Note: the PDK is modified. The flow below ran on IHP SG13G2 with a modified .lib file, in which the cells' delays, pin capacitances and power were randomly rescaled. The results are therefore not those of the original IHP SG13G2. The other PDK files (.lef, .gds, wire RC) are unchanged.

File: src/rtl/wb_arbiter.sv
// Two-master pipelined Wishbone arbiter: M0 (read-only fetch) and M1 (data) share one bus.
// Ownership is registered and held for the owner's whole cyc window; everything else is pass-through.
module wb_arbiter #(
  parameter bit G_ROUND_ROBIN = 1'b1
) (
  input  logic        clk_i,
  input  logic        rst_i,

  input  logic        m0_cyc_i,
  input  logic        m0_stb_i,
  input  logic [15:0] m0_addr_i,
  output logic        m0_stall_o,
  output logic        m0_ack_o,
  output logic [15:0] m0_data_o,

  input  logic        m1_cyc_i,
  input  logic        m1_stb_i,
  input  logic        m1_we_i,
  input  logic [15:0] m1_addr_i,
  input  logic [15:0] m1_wrdat_i,
  output logic        m1_stall_o,
  output logic        m1_ack_o,
  output logic [15:0] m1_data_o,

  output logic        wb_cyc_o,
  output logic        wb_stb_o,
  output logic        wb_we_o,
  output logic [15:0] wb_addr_o,
  output logic [15:0] wb_wrdat_o,
  input  logic        wb_stall_i,
  input  logic        wb_ack_i,
  input  logic [15:0] wb_rddat_i,

  output logic [1:0]  dbg_state_o
);

  // Handshake: a master transfer happens on a cycle where stb=1 and stall=0;
  // a response is accepted on the cycle ack=1, and only while the owner's cyc=1.
  typedef enum logic [1:0] {
    ST_IDLE   = 2'd0,
    ST_GRANT0 = 2'd1,
    ST_GRANT1 = 2'd2
  } state_t;

  state_t r_state;
  state_t w_next_state;
  logic   r_last_m1;
  logic   w_release_m0;
  logic   w_release_m1;
  logic   w_tie_pick_m1;

  assign w_release_m0  = (r_state == ST_GRANT0) && !m0_cyc_i;
  assign w_release_m1  = (r_state == ST_GRANT1) && !m1_cyc_i;
  // On a tie, round-robin serves whoever was not served last; fixed mode always favours M1.
  assign w_tie_pick_m1 = G_ROUND_ROBIN ? !r_last_m1 : 1'b1;

  always_ff @(posedge clk_i) begin
    if (rst_i) begin
      r_state   <= ST_IDLE;
      r_last_m1 <= 1'b1;
    end else begin
      r_state <= w_next_state;
      if (w_release_m0) begin
        r_last_m1 <= 1'b0;
      end else if (w_release_m1) begin
        r_last_m1 <= 1'b1;
      end
    end
  end

  always_comb begin
    w_next_state = r_state;
    case (r_state)
      ST_IDLE: begin
        if (m0_cyc_i && m1_cyc_i) begin
          w_next_state = w_tie_pick_m1 ? ST_GRANT1 : ST_GRANT0;
        end else if (m0_cyc_i) begin
          w_next_state = ST_GRANT0;
        end else if (m1_cyc_i) begin
          w_next_state = ST_GRANT1;
        end else begin
          w_next_state = ST_IDLE;
        end
      end
      ST_GRANT0: begin
        if (!m0_cyc_i) begin
          w_next_state = m1_cyc_i ? ST_GRANT1 : ST_IDLE;
        end
      end
      ST_GRANT1: begin
        if (!m1_cyc_i) begin
          w_next_state = m0_cyc_i ? ST_GRANT0 : ST_IDLE;
        end
      end
      default: w_next_state = ST_IDLE;
    endcase
  end

  // Owner's signals pass straight through; an owner that dropped cyc sees no ack.
  always_comb begin
    wb_cyc_o   = 1'b0;
    wb_stb_o   = 1'b0;
    wb_we_o    = 1'b0;
    wb_addr_o  = 16'h0000;
    wb_wrdat_o = 16'h0000;
    m0_stall_o = 1'b1;
    m0_ack_o   = 1'b0;
    m1_stall_o = 1'b1;
    m1_ack_o   = 1'b0;
    case (r_state)
      ST_GRANT0: begin
        wb_cyc_o   = m0_cyc_i;
        wb_stb_o   = m0_stb_i;
        wb_addr_o  = m0_addr_i;
        m0_stall_o = wb_stall_i;
        m0_ack_o   = wb_ack_i && m0_cyc_i;
      end
      ST_GRANT1: begin
        wb_cyc_o   = m1_cyc_i;
        wb_stb_o   = m1_stb_i;
        wb_we_o    = m1_we_i;
        wb_addr_o  = m1_addr_i;
        wb_wrdat_o = m1_wrdat_i;
        m1_stall_o = wb_stall_i;
        m1_ack_o   = wb_ack_i && m1_cyc_i;
      end
      default: begin
      end
    endcase
  end

  assign m0_data_o   = wb_rddat_i;
  assign m1_data_o   = wb_rddat_i;
  assign dbg_state_o = r_state;

endmodule

File: config.mk
export PLATFORM = ihp-sg13g2
export DESIGN_NAME = wb_arbiter
export DESIGN_NICKNAME = d
export VERILOG_FILES = /design/src/rtl/wb_arbiter.sv
export SDC_FILE = /design/constraint.sdc
export NUM_CORES = 1
export LEC_CHECK = 0
export BUFFER_PORTS_ARGS = -buffer_cell sg13g2_buf_4
export CAP_MARGIN = 30
export CELL_PAD_IN_SITES_DETAIL_PLACEMENT = 1
export CELL_PAD_IN_SITES_GLOBAL_PLACEMENT = 1
export CORE_MARGIN = 24
export CORE_UTILIZATION = 14
export DETAILED_ROUTE_END_ITERATION = 12
export LIB_FILES = /design/modified/sg13g2_stdcell_typ_1p20V_25C.lib
export PLACE_DENSITY_LB_ADDON = 0.2
export SYNTH_ARGS = -nofsm -noshare
export SYNTH_HDL_FRONTEND = slang
export SYNTH_SLANG_ARGS = --single-unit
File: constraint.sdc
create_clock -name clk_i -period 0.8 [get_ports clk_i]
set_input_delay 0.04 -clock clk_i [delete_from_list [all_inputs] [get_ports clk_i]]
set_output_delay 0.04 -clock clk_i [all_outputs]
set_load 0.01 [all_outputs]
File: ihp-sg13g2_excerpts/config.mk
# Some lines of ihp-sg13g2/config.mk
# The design's config.mk overrides what is set with ?=.
export DONT_USE_CELLS += \
sg13g2_lgcp_1 \
sg13g2_sighold \
sg13g2_slgcp_1 \
sg13g2_dfrbp_2
export IO_PLACER_V ?= Metal2
export IO_PLACER_H ?= Metal3
export MIN_ROUTING_LAYER    ?= Metal2
export MAX_ROUTING_LAYER    ?= Metal5
File: ihp-sg13g2_excerpts/tech.lef
# Some lines of ihp-sg13g2/lef/sg13g2_tech.lef
LAYER Metal1
  TYPE ROUTING ;
  DIRECTION HORIZONTAL ;
  PITCH 0.42 ;
  WIDTH 0.16 ;
END Metal1
LAYER Metal2
  TYPE ROUTING ;
  DIRECTION VERTICAL ;
  PITCH 0.48 ;
  WIDTH 0.20 ;
END Metal2
LAYER Metal3
  TYPE ROUTING ;
  DIRECTION HORIZONTAL ;
  PITCH 0.42 ;
  WIDTH 0.20 ;
END Metal3
LAYER Metal4
  TYPE ROUTING ;
  DIRECTION VERTICAL ;
  PITCH 0.48 ;
  WIDTH 0.20 ;
END Metal4
LAYER Metal5
  TYPE ROUTING ;
  DIRECTION HORIZONTAL ;
  PITCH 0.42 ;
  WIDTH 0.20 ;
END Metal5
# Some lines of ihp-sg13g2/lef/sg13g2_stdcell.lef
SITE CoreSite
  CLASS CORE ;
  SIZE 0.48 BY 3.78 ;
END CoreSite
File: ihp-sg13g2_excerpts/setRC.tcl
# Some lines of ihp-sg13g2/setRC.tcl
# Resistance in kohm and capacitance in pF, per um of wire. Final timing uses extracted values instead.
set_layer_rc -layer Metal2 -resistance 2.53519E-03 -capacitance 1.69121E-04
set_layer_rc -layer Metal3 -resistance 1.54329E-03 -capacitance 1.82832E-04
set_layer_rc -layer Metal4 -resistance 6.31424E-04 -capacitance 1.66454E-04
set_layer_rc -layer Metal5 -resistance 6.84051E-04 -capacitance 8.57431E-05
set_wire_rc -signal -resistance 2.07259E-03 -capacitance 1.73072E-04
set_wire_rc -clock -resistance 2.48603E-03 -capacitance 1.44812E-04
File: ihp-sg13g2_excerpts/modified/cells.lib
/* Modified .lib (not the original IHP SG13G2 values) */
/* An excerpt, not the whole library; the values are the modified ones that the flow read. Cells:
   for some kinds of gate, the type with the most total area after synthesis of run 1. Some cells of
   the worst setup path after layout of run 1 are included. Delay tables are given for some arcs of
   that path, cut to the rows and columns near its slews and loads. Further tables are examples,
   with their first few index points only. Everything else is left out. */
/* /design/modified/sg13g2_stdcell_typ_1p20V_25C.lib (modified) */
library (sg13g2_stdcell_typ_1p20V_25C) {
  delay_model : table_lookup;
  capacitive_load_unit (1,pf);
  leakage_power_unit : "1pW";
  time_unit : "1ns";
  voltage_unit : "1V";
  nom_voltage : 1.2;
  power_lut_template (POWER_7x7ds1) {
    variable_1 : input_transition_time;
    variable_2 : total_output_net_capacitance;
  }
  lu_table_template (TIMING_DELAY_7x7ds1) {
    variable_1 : input_net_transition;
    variable_2 : total_output_net_capacitance;
  }
  cell (sg13g2_a22oi_1) {
    area : 10.8486;
    cell_leakage_power : 334.665;
    pin (Y) {
      direction : "output";
      function : "!((A1*A2)+(B1*B2))";
      max_capacitance : 0.3;
      timing () {
        related_pin : "A1";
        timing_sense : negative_unate;
        timing_type : combinational;
        cell_rise (TIMING_DELAY_7x7ds1) {
          index_1 ("0.0186, 0.0966");
          index_2 ("0.001, 0.0234");
          values ( \
            "0.0767869, 0.263481", \
            "0.11648, 0.310776" \
          );
        }
      }
      internal_power () {
        related_pin : "B2";
        rise_power (POWER_7x7ds1) {
          index_1 ("0.0186, 0.0966");
          index_2 ("0.001, 0.0234, 0.039");
          values ( \
            "0.00349304, 0.00382288, 0.00380696", \
            "0.00313559, 0.00351766, 0.00359921" \
          );
        }
      }
    }
    pin (A1) {
      direction : "input";
      capacitance : 0.00310361;
    }
    pin (A2) {
      direction : "input";
      capacitance : 0.00309569;
    }
    pin (B1) {
      direction : "input";
      capacitance : 0.00303787;
    }
    pin (B2) {
      direction : "input";
      capacitance : 0.00301539;
    }
  }
  cell (sg13g2_and2_1) {
    area : 9.072;
    cell_leakage_power : 356.41;
    pin (X) {
      direction : "output";
      function : "(A*B)";
      max_capacitance : 0.3;
      internal_power () {
        related_pin : "B";
        rise_power (POWER_7x7ds1) {
          index_1 ("0.0186, 0.0966, 0.174");
          index_2 ("0.001, 0.0234");
          values ( \
            "0.00937661, 0.00985955", \
            "0.00908078, 0.0095131", \
            "0.00902689, 0.00938727" \
          );
        }
      }
    }
    pin (A) {
      direction : "input";
      capacitance : 0.0022883;
    }
    pin (B) {
      direction : "input";
      capacitance : 0.00228251;
    }
  }
  cell (sg13g2_and2_2) {
    area : 10.8864;
    pin (X) {
      direction : "output";
      function : "(A*B)";
      max_capacitance : 0.6;
      timing () {
        related_pin : "A";
        timing_sense : positive_unate;
        timing_type : combinational;
        cell_rise (TIMING_DELAY_7x7ds1) {
          index_1 ("0.0186, 0.0966");
          index_2 ("0.001, 0.0468");
          values ( \
            "0.110809, 0.215874", \
            "0.159897, 0.266099" \
          );
        }
      }
    }
    pin (A) {
      direction : "input";
      capacitance : 0.00228478;
    }
    pin (B) {
      direction : "input";
      capacitance : 0.0022979;
    }
  }
  cell (sg13g2_buf_1) {
    area : 7.2576;
    cell_leakage_power : 148.928;
    pin (X) {
      direction : "output";
      function : "A";
      max_capacitance : 0.3;
      timing () {
        related_pin : "A";
        timing_sense : positive_unate;
        timing_type : combinational;
        cell_fall (TIMING_DELAY_7x7ds1) {
          index_1 ("0.0186, 0.0966, 0.174");
          index_2 ("0.001, 0.0234");
          values ( \
            "0.061657, 0.126232", \
            "0.100013, 0.166299", \
            "0.123343, 0.191253" \
          );
        }
      }
      internal_power () {
        related_pin : "A";
        rise_power (POWER_7x7ds1) {
          index_1 ("0.0186, 0.0966");
          index_2 ("0.001, 0.0234, 0.039");
          values ( \
            "0.00765732, 0.00820672, 0.00819261", \
            "0.00729369, 0.00774401, 0.00784692" \
          );
        }
      }
    }
    pin (A) {
      direction : "input";
      capacitance : 0.00172018;
    }
  }
  cell (sg13g2_dfrbpq_1) {
    area : 48.9888;
    cell_leakage_power : 612.619;
    pin (Q) {
      direction : "output";
      function : "IQ";
      max_capacitance : 0.3;
      timing () {
        related_pin : "CLK";
        timing_sense : non_unate;
        timing_type : rising_edge;
        cell_fall (TIMING_DELAY_7x7ds1) {
          index_1 ("0.0186, 0.0966");
          index_2 ("0.001, 0.0234");
          values ( \
            "0.114171, 0.154747", \
            "0.142002, 0.182671" \
          );
        }
      }
    }
    pin (CLK) {
      direction : "input";
      capacitance : 0.00227114;
    }
    pin (D) {
      direction : "input";
      capacitance : 0.00116409;
    }
    pin (RESET_B) {
      direction : "input";
      capacitance : 0.00417106;
    }
    ff (IQ,IQN) {
      clear : "RESET_B'";
      clocked_on : "CLK";
      next_state : "D";
    }
  }
  cell (sg13g2_inv_1) {
    area : 5.4432;
    cell_leakage_power : 117.816;
    pin (Y) {
      direction : "output";
      function : "!(A)";
      max_capacitance : 0.3;
      timing () {
        related_pin : "A";
        timing_sense : negative_unate;
        timing_type : combinational;
        cell_rise (TIMING_DELAY_7x7ds1) {
          index_1 ("0.0186, 0.0966");
          index_2 ("0.001, 0.0234");
          values ( \
            "0.0269398, 0.111215", \
            "0.0521818, 0.166866" \
          );
        }
      }
    }
    pin (A) {
      direction : "input";
      capacitance : 0.00252336;
    }
  }
  cell (sg13g2_nand2b_1) {
    area : 9.072;
    cell_leakage_power : 222.509;
    pin (Y) {
      direction : "output";
      function : "!(!A_N*B)";
      max_capacitance : 0.3;
      timing () {
        related_pin : "A_N";
        timing_sense : positive_unate;
        timing_type : combinational;
        cell_rise (TIMING_DELAY_7x7ds1) {
          index_1 ("0.0186, 0.0966");
          index_2 ("0.001, 0.0234, 0.039");
          values ( \
            "0.0505272, 0.114036, 0.156251", \
            "0.0828779, 0.14694, 0.189337" \
          );
        }
      }
    }
    pin (A_N) {
      direction : "input";
      capacitance : 0.00183859;
    }
    pin (B) {
      direction : "input";
      capacitance : 0.0024808;
    }
  }
  cell (sg13g2_nor2_1) {
    area : 7.2576;
    cell_leakage_power : 107.801;
    pin (Y) {
      direction : "output";
      function : "!(A+B)";
      max_capacitance : 0.3;
    }
    pin (A) {
      direction : "input";
      capacitance : 0.00249336;
    }
    pin (B) {
      direction : "input";
      capacitance : 0.00239363;
    }
  }
  cell (sg13g2_nor2b_2) {
    area : 12.7008;
    pin (Y) {
      direction : "output";
      function : "!(A+!B_N)";
      max_capacitance : 0.6;
      timing () {
        related_pin : "A";
        timing_sense : negative_unate;
        timing_type : combinational;
        cell_rise (TIMING_DELAY_7x7ds1) {
          index_1 ("0.0186, 0.0966");
          index_2 ("0.001, 0.0468");
          values ( \
            "0.0285714, 0.155234", \
            "0.0477139, 0.188086" \
          );
        }
      }
    }
    pin (A) {
      direction : "input";
      capacitance : 0.00465075;
    }
    pin (B_N) {
      direction : "input";
      capacitance : 0.00219799;
    }
  }
  cell (sg13g2_o21ai_1) {
    area : 9.072;
    cell_leakage_power : 205.157;
    pin (Y) {
      direction : "output";
      function : "!((A1+A2)*B1)";
      max_capacitance : 0.3;
      timing () {
        related_pin : "A1";
        timing_sense : negative_unate;
        timing_type : combinational;
        cell_rise (TIMING_DELAY_7x7ds1) {
          index_1 ("0.0186, 0.0966, 0.174");
          index_2 ("0.001, 0.0234");
          values ( \
            "0.0521364, 0.174429", \
            "0.0743717, 0.199705", \
            "0.0888295, 0.221337" \
          );
        }
      }
    }
    pin (A1) {
      direction : "input";
      capacitance : 0.00276467;
    }
    pin (A2) {
      direction : "input";
      capacitance : 0.00273929;
    }
    pin (B1) {
      direction : "input";
      capacitance : 0.0026319;
    }
  }
  cell (sg13g2_tiehi) {
    area : 7.2576;
    cell_leakage_power : 127.745;
    pin (L_HI) {
      direction : "output";
      function : "1";
    }
  }
}
# results with the modified .lib
# Word-level counts from Yosys, hierarchy flattened
# Index checks and enable logic that the tools add are counted.
# Widths: inputs -> output; s select.
# op_classes
reduce_logical	10
mux	19
eq_ne	4
# op_table
cell	count
$pmux 16 s2	1
$mux 16	1
$mux 2	6
$mux 1	8
$pmux 2 s3	1
$logic_and 1x1->1	5
$ne 2x2->1 const B	2
$pmux 1 s2	2
$eq 2x1->1 const B	1
$eq 2x2->1 const B	1
$logic_not 1->1	2
$logic_not 2->1	1
$reduce_and 2->1	1
$reduce_bool 2->1	1
# totals
reg_bits	3
elab_cells	35
input_bits	73

# Logic depth before layout (Yosys ltp)
# Gate-level depths: netlist of run 1.
# depth
ltp_word	4
ltp_mapped	5

# Least setup slack after synthesis of run 1
# Ideal clock, no wire load.
# synth_path
kind	flip-flop to output port
from	register r_state[1] (netlist: dbg_state_o[1])
to	output port m1_ack_o
required_time_ns	0.760
path_slack_ns	0.121
path_stages_with_launch	5
arrival_time_ns	0.639
path_cell_list	dfrbpq_1 -> nor2b_2 -> buf_8 -> buf_16 -> and3_1
# synth_between
elab_chain_cells	2
# synth_lines
item	line	rtl
start, declared	45	state_t r_state;
start signal, assigned	62	r_state <= w_next_state;
$eq 2x2->1	110	case (r_state)
$mux 1	110	
end, declared	22	output logic m1_ack_o,
# Every way passes these cells.

# Final worst setup path of run 1
# layout_path
from	register r_state[0] (netlist: dbg_state_o[0])
to	output port wb_wrdat_o[10]
# layout_between
elab_chain_cells	2
# layout_lines
item	line	rtl
$eq 2x2->1	110	
$mux 16	110	
end, declared	29	output logic [15:0] wb_wrdat_o,
# Every way passes these cells.

# Use of the excerpt's cells after synthesis of run 1
# synth_cells_by_type
cell	count	area_um2
buf_1	32	232.2
a22oi_1	20	217.0
and2_1	17	154.2
dfrbpq_1	3	147.0
inv_1	22	119.8
nand2b_1	4	36.3
o21ai_1	2	18.1
nor2_1	2	14.5
nor2b_2	1	12.7
tiehi	1	7.3
other types (7)	12	223.2
total	116	1182.2

# Slew, load and delay along the final worst setup path of run 1
# Extracted parasitics: loads include the wires, and delays are computed at the effective capacitance, not at the whole load.
# layout_launch
kind	flip-flop to output port
launch_clock_arrival_ns	0.1771
# layout_arcs
cell	arc	edge_in_out	wire_delay_in_ns	input_slew_ns	fanout	output_load_pF	arc_delay_ns	out_arrival_ns
dfrbpq_1	CLK -> Q	rise -> fall	0.0000	0.0290	3	0.0078	0.1302	0.3073
buf_1	A -> X	fall -> fall	0.0000	0.0243	1	0.0052	0.0764	0.3838
nor2b_2	A -> Y	fall -> rise	0.0000	0.0300	4	0.0331	0.1213	0.5051
buf_8	A -> X	rise -> rise	0.0003	0.1395	5	0.0421	0.1448	0.6502
buf_8	A -> X	rise -> rise	0.0005	0.0446	3	0.0148	0.0864	0.7371
and2_2	A -> X	rise -> rise	0.0001	0.0257	1	0.0127	0.1420	0.8793
buf_8	A -> X	rise -> rise	0.0002	0.0578	1	0.0175	0.0951	0.9746
# layout_path_end
arrival_time_ns	0.9751
required_time_ns	0.7600
path_slack_ns	-0.2151

# results with the modified .lib
==> results of run 1 <==
==> final cells by class <==
| type | instances | area (µm²) |
|---|---|---|
| inverters | 22 | 119.8 |
| clock buffers | 3 | 43.55 |
| clock inverters | 1 | 5.443 |
| flip-flops and latches | 3 | 147.0 |
| tie cells | 3 | 21.77 |
| repair buffers | 117 | 2048 |
| multi-input cells | 52 | 518.9 |
| fillers | 579 | 5066 |
==> power groups by stage <==
stage                     Sequential, W  Combinational (W)  Clock [W]
after floorplan                0.000181           0.000243          0
after global placement         0.000178           0.000540          0
after detailed placement       0.000179           0.000547          0
after CTS                      0.000178           0.000666   0.000241
after global routing           0.000179           0.000787   0.000257
final                          0.000178           0.000744   0.000234
==> placed cells by master (no fill, tap or decap), drive strengths merged <==
cell type	n
buf	119
inv	23
a22oi	20
and2	17
nand2b	4
dfrbpq	3
tiehi	3
nor2b	2
and3	2
o21ai	2
nor2	2
nand2	1
a21oi	1
nor3	1
dlygate4sd3	1
==> worst max-delay path by stage <==
| stage | from | to |
|---|---|---|
| floorplan | dbg_state_o[1]$_SDFFE_PP0P_ | m1_ack_o |
| global placement | dbg_state_o[0]$_SDFFE_PP0P_ | wb_cyc_o |
| detailed placement | dbg_state_o[0]$_SDFFE_PP0P_ | wb_addr_o[12] |
| CTS | dbg_state_o[0]$_SDFFE_PP0P_ | wb_addr_o[3] |
| global route | dbg_state_o[0]$_SDFFE_PP0P_ | wb_wrdat_o[3] |
| finish | dbg_state_o[0]$_SDFFE_PP0P_ | wb_wrdat_o[10] |
==> worst max-delay path, delay by kind of cell, from the launching register on <==
kind / cells / cell delay, ps
and+or+nand+nor: 2 / 260
buffers and inverters: 4 / 410
DFF: 1 / 130
==> through the flow <==
| step | instances | hold WS, ps | TNS, ps | instance area (µm²) | util (%) |
|---|---|---|---|---|---|
| after floorplan | 118 | 86.24 | 0 | 1198 | - |
| after global placement | 191 | 80.05 | -114.9 | 2322 | 29.14 |
| after detailed placement | 191 | 80.05 | -1215 | 2322 | 29.14 |
| after CTS | 201 | 47.40 | -6535 | 2723 | 34.17 |
| after global routing | 201 | 53.22 | -9443 | 2905 | 36.44 |
| final | 201 | 49.67 | -6385 | 2905 | 36.44 |
==> state kept, by name, summed over array words and instances (netlist names) <==
register,count
dbg_state_o,2
r_last_m1,1
==> layer usage <==
metal   routed length [µm]  share of wire, %  track usage, %
Metal2                3524                53           10.56
Metal3                3130                47           7.592
Metal4                  45              0.67          0.1179
Metal5                   0                 0               0
==> what timing repair did <==
action	in CTS	in global routing
resized for setup	36	22
pin swaps	23	24
endpoints found under the setup margin	39	39
hold endpoints to repair	1	0
hold buffers	1	0
setup buffers	5	0
==> cells by family (layout without fill, tap and decap cells) <==
group | Yosys count | in the layout | synth area share, %
other cells | 1 | 3 | 0.6139
buf+inv | 60 | 143 | 43.59
flops | 3 | 3 | 12.43
compound gates | 23 | 23 | 20.65
simple gates | 29 | 29 | 22.71
==> cell usage after synthesis (2+ instances only) <==
cell / count
buf_1: 32
and3_1: 2
buf_8: 5
inv_1: 22
nor2_1: 2
a22oi_1: 20
and2_1: 17
o21ai_1: 2
dfrbpq_1: 3
nand2b_1: 4
==> flow_summary.ini, run 1 <==
[timing]
finalWorstSetupSlack_ps = -215.1
slew_headroom_pct = 93.66
drv_fanout = 0
fmaxAchievable_mhz = 985.1
finalCritPeriodShare_pct = 126.9
worst_pin_slew_ps = 159.0
skew_ps = 3.361
finalSetupViolations = 39
fin_crit_ps = 1015
hold_viol_final = 0
rsz0062_at_grt = true
drv_slew = 0

[worst_setup_path]
reg2reg_setup_slack_ps = 120
reg2reg_depth = 5
slowest_stage = buf_8
critical_path.max_fanout = 5
critical-path-max-stage-delay_ps = 140
path_cells = buf_1, nor2b_2, buf_8, buf_8, and2_2, buf_8
reg2reg_from = dbg_state_o[0]$_SDFFE_PP0P_
required_ps = 760
cp.arrival_ps = 980
path_class = flip-flop to output port
endpoint_kind = output port
timing.rr.end = dbg_state_o[0]$_SDFFE_PP0P_
crit_top_cell = buf_8
start_kind = flip-flop

[clocking]
clockBufferDepth = 2
tritoncts = done
numClockSinks = 3
htree_levels = 1
path_clk_slew_ps = 30
clock_latency_ps = 180
cts_inserted_buffers = 3
root_buffer = buf_4

[floorplanning]
start_util_pct = 14.84
nWellTaps = 0
core-area_um2 = 7971
fp-row-count = 23
die_w_um = 139.9
dieArea_um2 = 19580
die_h_um = 139.9
ios = 146

[power]
seqPwrFrac_pct = 15.4
p_leak_nw = 705.1
pwr-share-comb_pct = 64.4
power_switching_w = 0.0002388
p_total_w = 0.001156
powerDensity_nw_per_um2 = 397.9
ir_drop_mv = 1.859
power.internal_w = 0.0009163
netSwitchingFraction_pct = 20.66
p_clk_share_pct = 20.3

[drt]
wl_um = 6700
firstDrtPassIters = 4
via_count = 959
vias_per_cell = 4.771
ant_nets = 0
remaining_drc_errors = 0
drt_iter0_markers = 33
wl_per_cell_um = 33.33

[min_path]
hold_start = m1_cyc_i
holdPathStages = 3
min_to = dbg_state_o[1]$_SDFFE_PP0P_
worstHoldPathType = input port to flip-flop

[grt]
antenna_found_initial = 0
grt_max_degree = 9
grt_use_total_pct = 4.486
grt_pass1_wl_um = 9194
grt_pass1_vias = 1101
gr-total-overflow = 0

[synth]
yosysUniqueCellTypes = 17
ys_warn_count = 1
synth-main-ff-cell = dfrbpq_1
syn_avg_cell_area_um2 = 10.20
synth_top_area_share_pct = 19.64
syn_area_um2 = 1183
synth_cells = 116
seq_area_frac_synth_pct = 12.43
ys_seq_elements = 3
synth_top_cell_by_area = buf_1
synthTopCellsByArea = buf_1 20%, a22oi_1 18%, and2_1 13%, dfrbpq_1 12%, inv_1 10%

[final_layout]
diodes = 0
drive_above_1_share_pct = 57.71
final_net_count = 275
syn_to_final_growth_pct = 145.6

[placement]
io_buffers = 97
gp_congestion = 0.6230
dp_hpwl_um = 5912
dp_slack_ps = -110.4

[outcome]
run_status = complete, but fails checks
violations = setup timing

[job]
max_cap_violations = 0
Power figures use the tool's default switching activity.
==> inputs of run 2 (changes only) <==
- CORE_ASPECT_RATIO: default -> 1.2
# results with the modified .lib
==> run 2 against run 1 <==
  * The flow still finishes with violations (setup timing)
  * Wire length decreased by 2.0%
  * Worst setup slack improved by 9.5 ps
  * Clock skew hardly changed
  * Highest routed layer unchanged
  * Sequential power barely moved
  * Utilization decreased by 1.1 points
  * Sequential share of layout area is 0.28 points higher
  * Final area is 4.1% lower
  * Sequential cell count stayed put
  * Hold slack lost 42 ps
  * Cell count shrank 2.5%
==> flow_summary.ini, run 2 (same netlist as run 1, synthesis figures left out) <==
[power]
p_total_w = 0.001109
p_leak_nw = 703.6
powerDensity_nw_per_um2 = 397.8
ir_drop_mv = 5.188

[drt]
drt_iter0_markers = 32
firstDrtPassIters = 4
remaining_drc_errors = 0
vias_per_cell = 4.602
via_count = 902
wl_per_cell_um = 33.52
ant_nets = 0
wl_um = 6569

[final_layout]
syn_to_final_growth_pct = 135.6
diodes = 0
ff_latch_area_um2 = 148.8
final_net_count = 270
finalInstanceArea_um2 = 2787
final_cell_mix = 69 x buf_4, 39 x buf_8, 23 x inv_1
utilization_pct = 35.31
fillerInstances = 580
final_common_cell = buf_4
drive_above_1_share_pct = 57.14
multi_input_area_um2 = 517.1
largest_reg_flops = 2
fin_cells = 196

[floorplanning]
start_util_pct = 14.99
die_w_um = 131.9
die_h_um = 148.7
ios = 146
nWellTaps = 0
dieArea_um2 = 19620
core-area_um2 = 7893
fp-row-count = 25

[timing]
worst_pin_slew_ps = 170.8
rsz0062_at_grt = true
finalSetupViolations = 39
slew_headroom_pct = 93.19
fmaxAchievable_mhz = 994.4
drv_slew = 0
finalCritPeriodShare_pct = 125.7
finalWorstSetupSlack_ps = -205.6
skew_ps = 3.116
fin_crit_ps = 1006
drv_fanout = 0
hold_viol_final = 0

[min_path]
hold_start = rst_i
min_to = dbg_state_o[1]$_SDFFE_PP0P_
holdPathStages = 2
worstHoldPathType = input port to flip-flop

[clocking]
ctsHoldBuffers = 0
root_buffer = buf_4
htree_levels = 1
tritoncts = done
clock_latency_ps = 180
path_clk_slew_ps = 30
cts_inserted_buffers = 3
clockBufferDepth = 2
numClockSinks = 3

[worst_setup_path]
timing.rr.end = dbg_state_o[1]$_SDFFE_PP0P_
path_class = flip-flop to output port
cp.arrival_ps = 970
reg2reg_from = dbg_state_o[1]$_SDFFE_PP0P_
critical_path.max_fanout = 8
endpoint_kind = output port
start_kind = flip-flop
reg2reg_depth = 5
required_ps = 760
reg2reg_setup_slack_ps = 130

[grt]
gr-total-overflow = 0
grt_use_total_pct = 4.518
antenna_found_initial = 0
grt_pass1_wl_um = 9266
grt_pass1_vias = 1063
grt_max_degree = 9

[outcome]
run_status = complete, but fails checks
violations = setup timing

[placement]
io_buffers = 97
placed_area_um2 = 2299
gp_congestion = 0.6031
dp_cells = 188
dp_hpwl_um = 6053
dp_slack_ps = -86.84

[job]
max_cap_violations = 0
==> run 2: through the flow <==
| stage | TNS (ps) | hold slack (ps) |
|---|---|---|
| final | -5760 | 7.744 |
| after global routing | -9287 | 7.749 |
| after CTS | -6562 | 5.896 |
| after detailed placement | -1061 | 80.05 |
| after global placement | -171.9 | 80.05 |
| after floorplan | 0 | 86.24 |
==> run 2: final cells by class <==
type,instances,area share (%)
timing repair buffer,112,69.27
multi-input combinational,52,18.55
sequential,3,5.339
inverter,22,4.297
clock buffer,3,1.562
tie,3,0.7812
clock inverter,1,0.1953
==> run 2: how the worst max path moves through the flow <==
| stage | cells after the start | end | slack [ps] | from |
|---|---|---|---|---|
| finish | 5 | wb_wrdat_o[15] | -210 | dbg_state_o[1]$_SDFFE_PP0P_ |
| global placement | 5 | wb_addr_o[6] | -40 | dbg_state_o[1]$_SDFFE_PP0P_ |
| floorplan | 4 | m1_ack_o | 120 | dbg_state_o[1]$_SDFFE_PP0P_ |
| CTS | 5 | wb_addr_o[7] | -200 | dbg_state_o[1]$_SDFFE_PP0P_ |
| detailed placement | 5 | wb_addr_o[6] | -90 | dbg_state_o[1]$_SDFFE_PP0P_ |
| global route | 5 | wb_addr_o[3] | -300 | dbg_state_o[1]$_SDFFE_PP0P_ |
==> run 2: metal layers <==
layer   up-vias  global-route usage [%]  wire length, µm
Metal5        -                       0                0
Metal4        0                       0               58
Metal3        4                   7.384             2983
Metal2      405                   11.13             3528
Metal1      493                       -                -
==> run 2: worst max-delay path: stages, from the launching register on <==
cell,delay [ps]
dfrbpq_2,140
nor2b_2,190
buf_1,140
buf_8,100
and2_1,130
buf_8,100
==> run 2: power breakdown <==
group	switching, W	internal [W]
combinational	0.000179	0.000519
sequential	0.00000544	0.000173
clock	0.0000466	0.000185
total	0.000232	0.000877
==> run 2: what timing repair did <==
| action | 4_1_cts | 5_1_grt |
|---|---|---|
| pin swaps | 36 | 0 |
| setup buffers | 3 | 1 |
| setup endpoints to repair | 39 | 39 |
| gates resized for setup | 46 | 3 |
==> inputs of run 3 (changes only) <==
- ABC_AREA: default -> 1
# results with the modified .lib
==> run 3 against run 2 <==
  * The run still ends with setup timing unresolved
  * Global-route usage shrank 0.34 points
  * Utilization grew 1.2 points
  * Wire length shrank 0.96%
  * Count of clock-buffer cells in the layout is the same
  * Combinational power grew 16%
  * Critical path type unchanged
  * Highest routed layer unchanged
==> flow_summary.ini, run 3 <==
[min_path]
holdPathStages = 3
worstHoldPathType = input port to flip-flop
hold_start = m0_cyc_i
min_to = r_last_m1$_SDFFE_PP1P_

[synth]
yosysMostFrequentCell = buf_1
syn_avg_cell_area_um2 = 8.891
syn_area_um2 = 1245
synth_top_area_share_pct = 18.66
ys_top_cells_by_count = 32 x buf_1, 25 x nand2_1, 23 x inv_1, 21 x nor2b_1, 18 x o21ai_1
ys_seq_elements = 3
seq_area_frac_synth_pct = 11.81
synth_cells = 140
ys_warn_count = 1
synth-main-ff-cell = dfrbpq_1
synthTopCellsByArea = buf_1 19%, nor2b_1 15%, nand2_1 15%, o21ai_1 13%, dfrbpq_1 12%
yosysUniqueCellTypes = 15
synth_top_cell_by_area = buf_1

[timing]
slew_headroom_pct = 94.70
setup_tns_ps = -2021
drv_fanout = 0
rsz0062_at_grt = true
skew_ps = 1.303
worst_pin_slew_ps = 133.0
finalCritPeriodShare_pct = 109.8
drv_slew = 0
hold_viol_final = 0
fmaxAchievable_mhz = 1138
finalSetupViolations = 38
finalWorstSetupSlack_ps = -78.67
whs_ps = 65.06
fin_crit_ps = 878.7

[worst_setup_path]
required_ps = 760
critical_path.max_fanout = 7
start_kind = flip-flop
reg2reg_setup_slack_ps = 0
path_class = flip-flop to output port
critical-path-max-stage-delay_ps = 140
endpoint_kind = output port
path_cells = inv_4, nor2_2, inv_4, buf_16, nor2b_2, buf_8
slowest_stage = dfrbpq_2
cp.arrival_ps = 840
crit_top_cell = inv_4
reg2reg_from = dbg_state_o[1]$_SDFFE_PP0P_
timing.rr.end = dbg_state_o[0]$_SDFFE_PP0P_
reg2reg_depth = 8

[floorplanning]
die_w_um = 134.1
fp-row-count = 26
start_util_pct = 14.74
core-area_um2 = 8444
dieArea_um2 = 20280
ios = 146
nWellTaps = 0
die_h_um = 151.3

[power]
ir_drop_mv = 11.30
p_leak_nw = 732.0
powerDensity_nw_per_um2 = 395.0

[final_layout]
diodes = 0
utilization_pct = 36.53
fin_cells = 226
final_common_cell = buf_4
drive_above_1_share_pct = 66.37
final_cell_mix = 68 x buf_4, 37 x buf_8, 24 x inv_1
final_net_count = 300
ff_latch_area_um2 = 150.6
syn_to_final_growth_pct = 147.8
fillerInstances = 626
multi_input_area_um2 = 753.0
largest_reg_flops = 2

[drt]
ant_nets = 0
vias_per_cell = 4.314
firstDrtPassIters = 3
via_count = 975
remaining_drc_errors = 0
wl_um = 6506
drt_iter0_markers = 35
wl_per_cell_um = 28.79

[outcome]
violations = setup timing
run_status = complete, but fails checks

[placement]
gp_congestion = 0.5484
io_buffers = 97
dp_slack_ps = 46.19
dp_cells = 211
dp_hpwl_um = 5792

[grt]
antenna_found_initial = 0
grt_use_total_pct = 4.183
grt_max_degree = 9
grt_pass1_vias = 1025
grt_pass1_wl_um = 8676
gr-total-overflow = 0

[job]
max_cap_violations = 0

[clocking]
clockBufferDepth = 2
clock_latency_ps = 180
tritoncts = done
htree_levels = 1
cts_inserted_buffers = 3
path_clk_slew_ps = 30
root_buffer = buf_4
numClockSinks = 3
run 3: cell count changes in the layout (fill, tap and decap cells not counted), moves of 9 or more:
cell / change
a22oi_1: -20
and2_1: -17
nand2_1: +9
nand2_2: +16
nor2b_2: +15
o21ai_1: +16
run 3: worst max path at each step:
stage	startpoint	endpoint	slack, ps	depth (start not counted)
2_1_floorplan	dbg_state_o[1]$_SDFFE_PP0P_	wb_addr_o[10]	210	6
3_3_place_gp	dbg_state_o[1]$_SDFFE_PP0P_	dbg_state_o[0]$_SDFFE_PP0P_	70	6
3_5_place_dp	dbg_state_o[1]$_SDFFE_PP0P_	wb_wrdat_o[15]	50	6
4_1_cts	dbg_state_o[1]$_SDFFE_PP0P_	wb_wrdat_o[5]	-110	6
5_1_grt	dbg_state_o[1]$_SDFFE_PP0P_	wb_wrdat_o[11]	-160	6
6_report	dbg_state_o[1]$_SDFFE_PP0P_	wb_wrdat_o[11]	-80	6
run 3: timing repair:
item	in CTS	in global routing
hold buffers	0	0
pin swaps	4	3
setup buffers	5	6
hold endpoints to repair	0	0
resized for setup	60	24
endpoints found under the setup margin	38	40
run 3: cell families (layout without fill, tap and decap cells):
group / count (synthesis) / count (layout) / synth area share (%)
buf+inv: 61 / 145 / 37.03
simple gates: 57 / 57 / 37.46
compound gates: 18 / 18 / 13.12
flops: 3 / 3 / 11.81
other cells: 1 / 3 / 0.5831
run 3: layout make-up:
type | count | share of cell area (%)
clock buffer | 3 | 1.412
clock inverter | 1 | 0.1765
inverter | 25 | 4.765
multi-input combinational | 75 | 24.41
sequential | 3 | 4.882
tie | 3 | 0.7059
timing repair buffer | 116 | 63.65
run 3: routing by layer:
layer / track usage, % / wire length (µm)
Metal5: 0 / 0
Metal4: 0.08814 / 26
Metal3: 5.137 / 2124
Metal2: 12.23 / 4355
run 3: where the power goes:
part	total (W)	internal (W)	switching, W
Combinational	0.000809	0.000599	0.000210
Clock	0.000229	0.000185	0.0000443
Sequential	0.000180	0.000173	0.00000700
Total	0.00122	0.000956	0.000262
run 3: metrics by stage:
step	cell area, µm²	power [W]
3_3_place_gp	2413	0.0007569
5_1_grt	3084	0.001286
3_5_place_dp	2413	0.0007553
6_report	3084	0.001218
4_1_cts	2870	0.001159
2_1_floorplan	1259	0.0004162
run 3: critical path: cells and delay by family (launching register included):
kind / cells / cell delay [ps]
buffers and inverters: 4 / 340
and+or+nand+nor: 2 / 180
DFF: 1 / 140
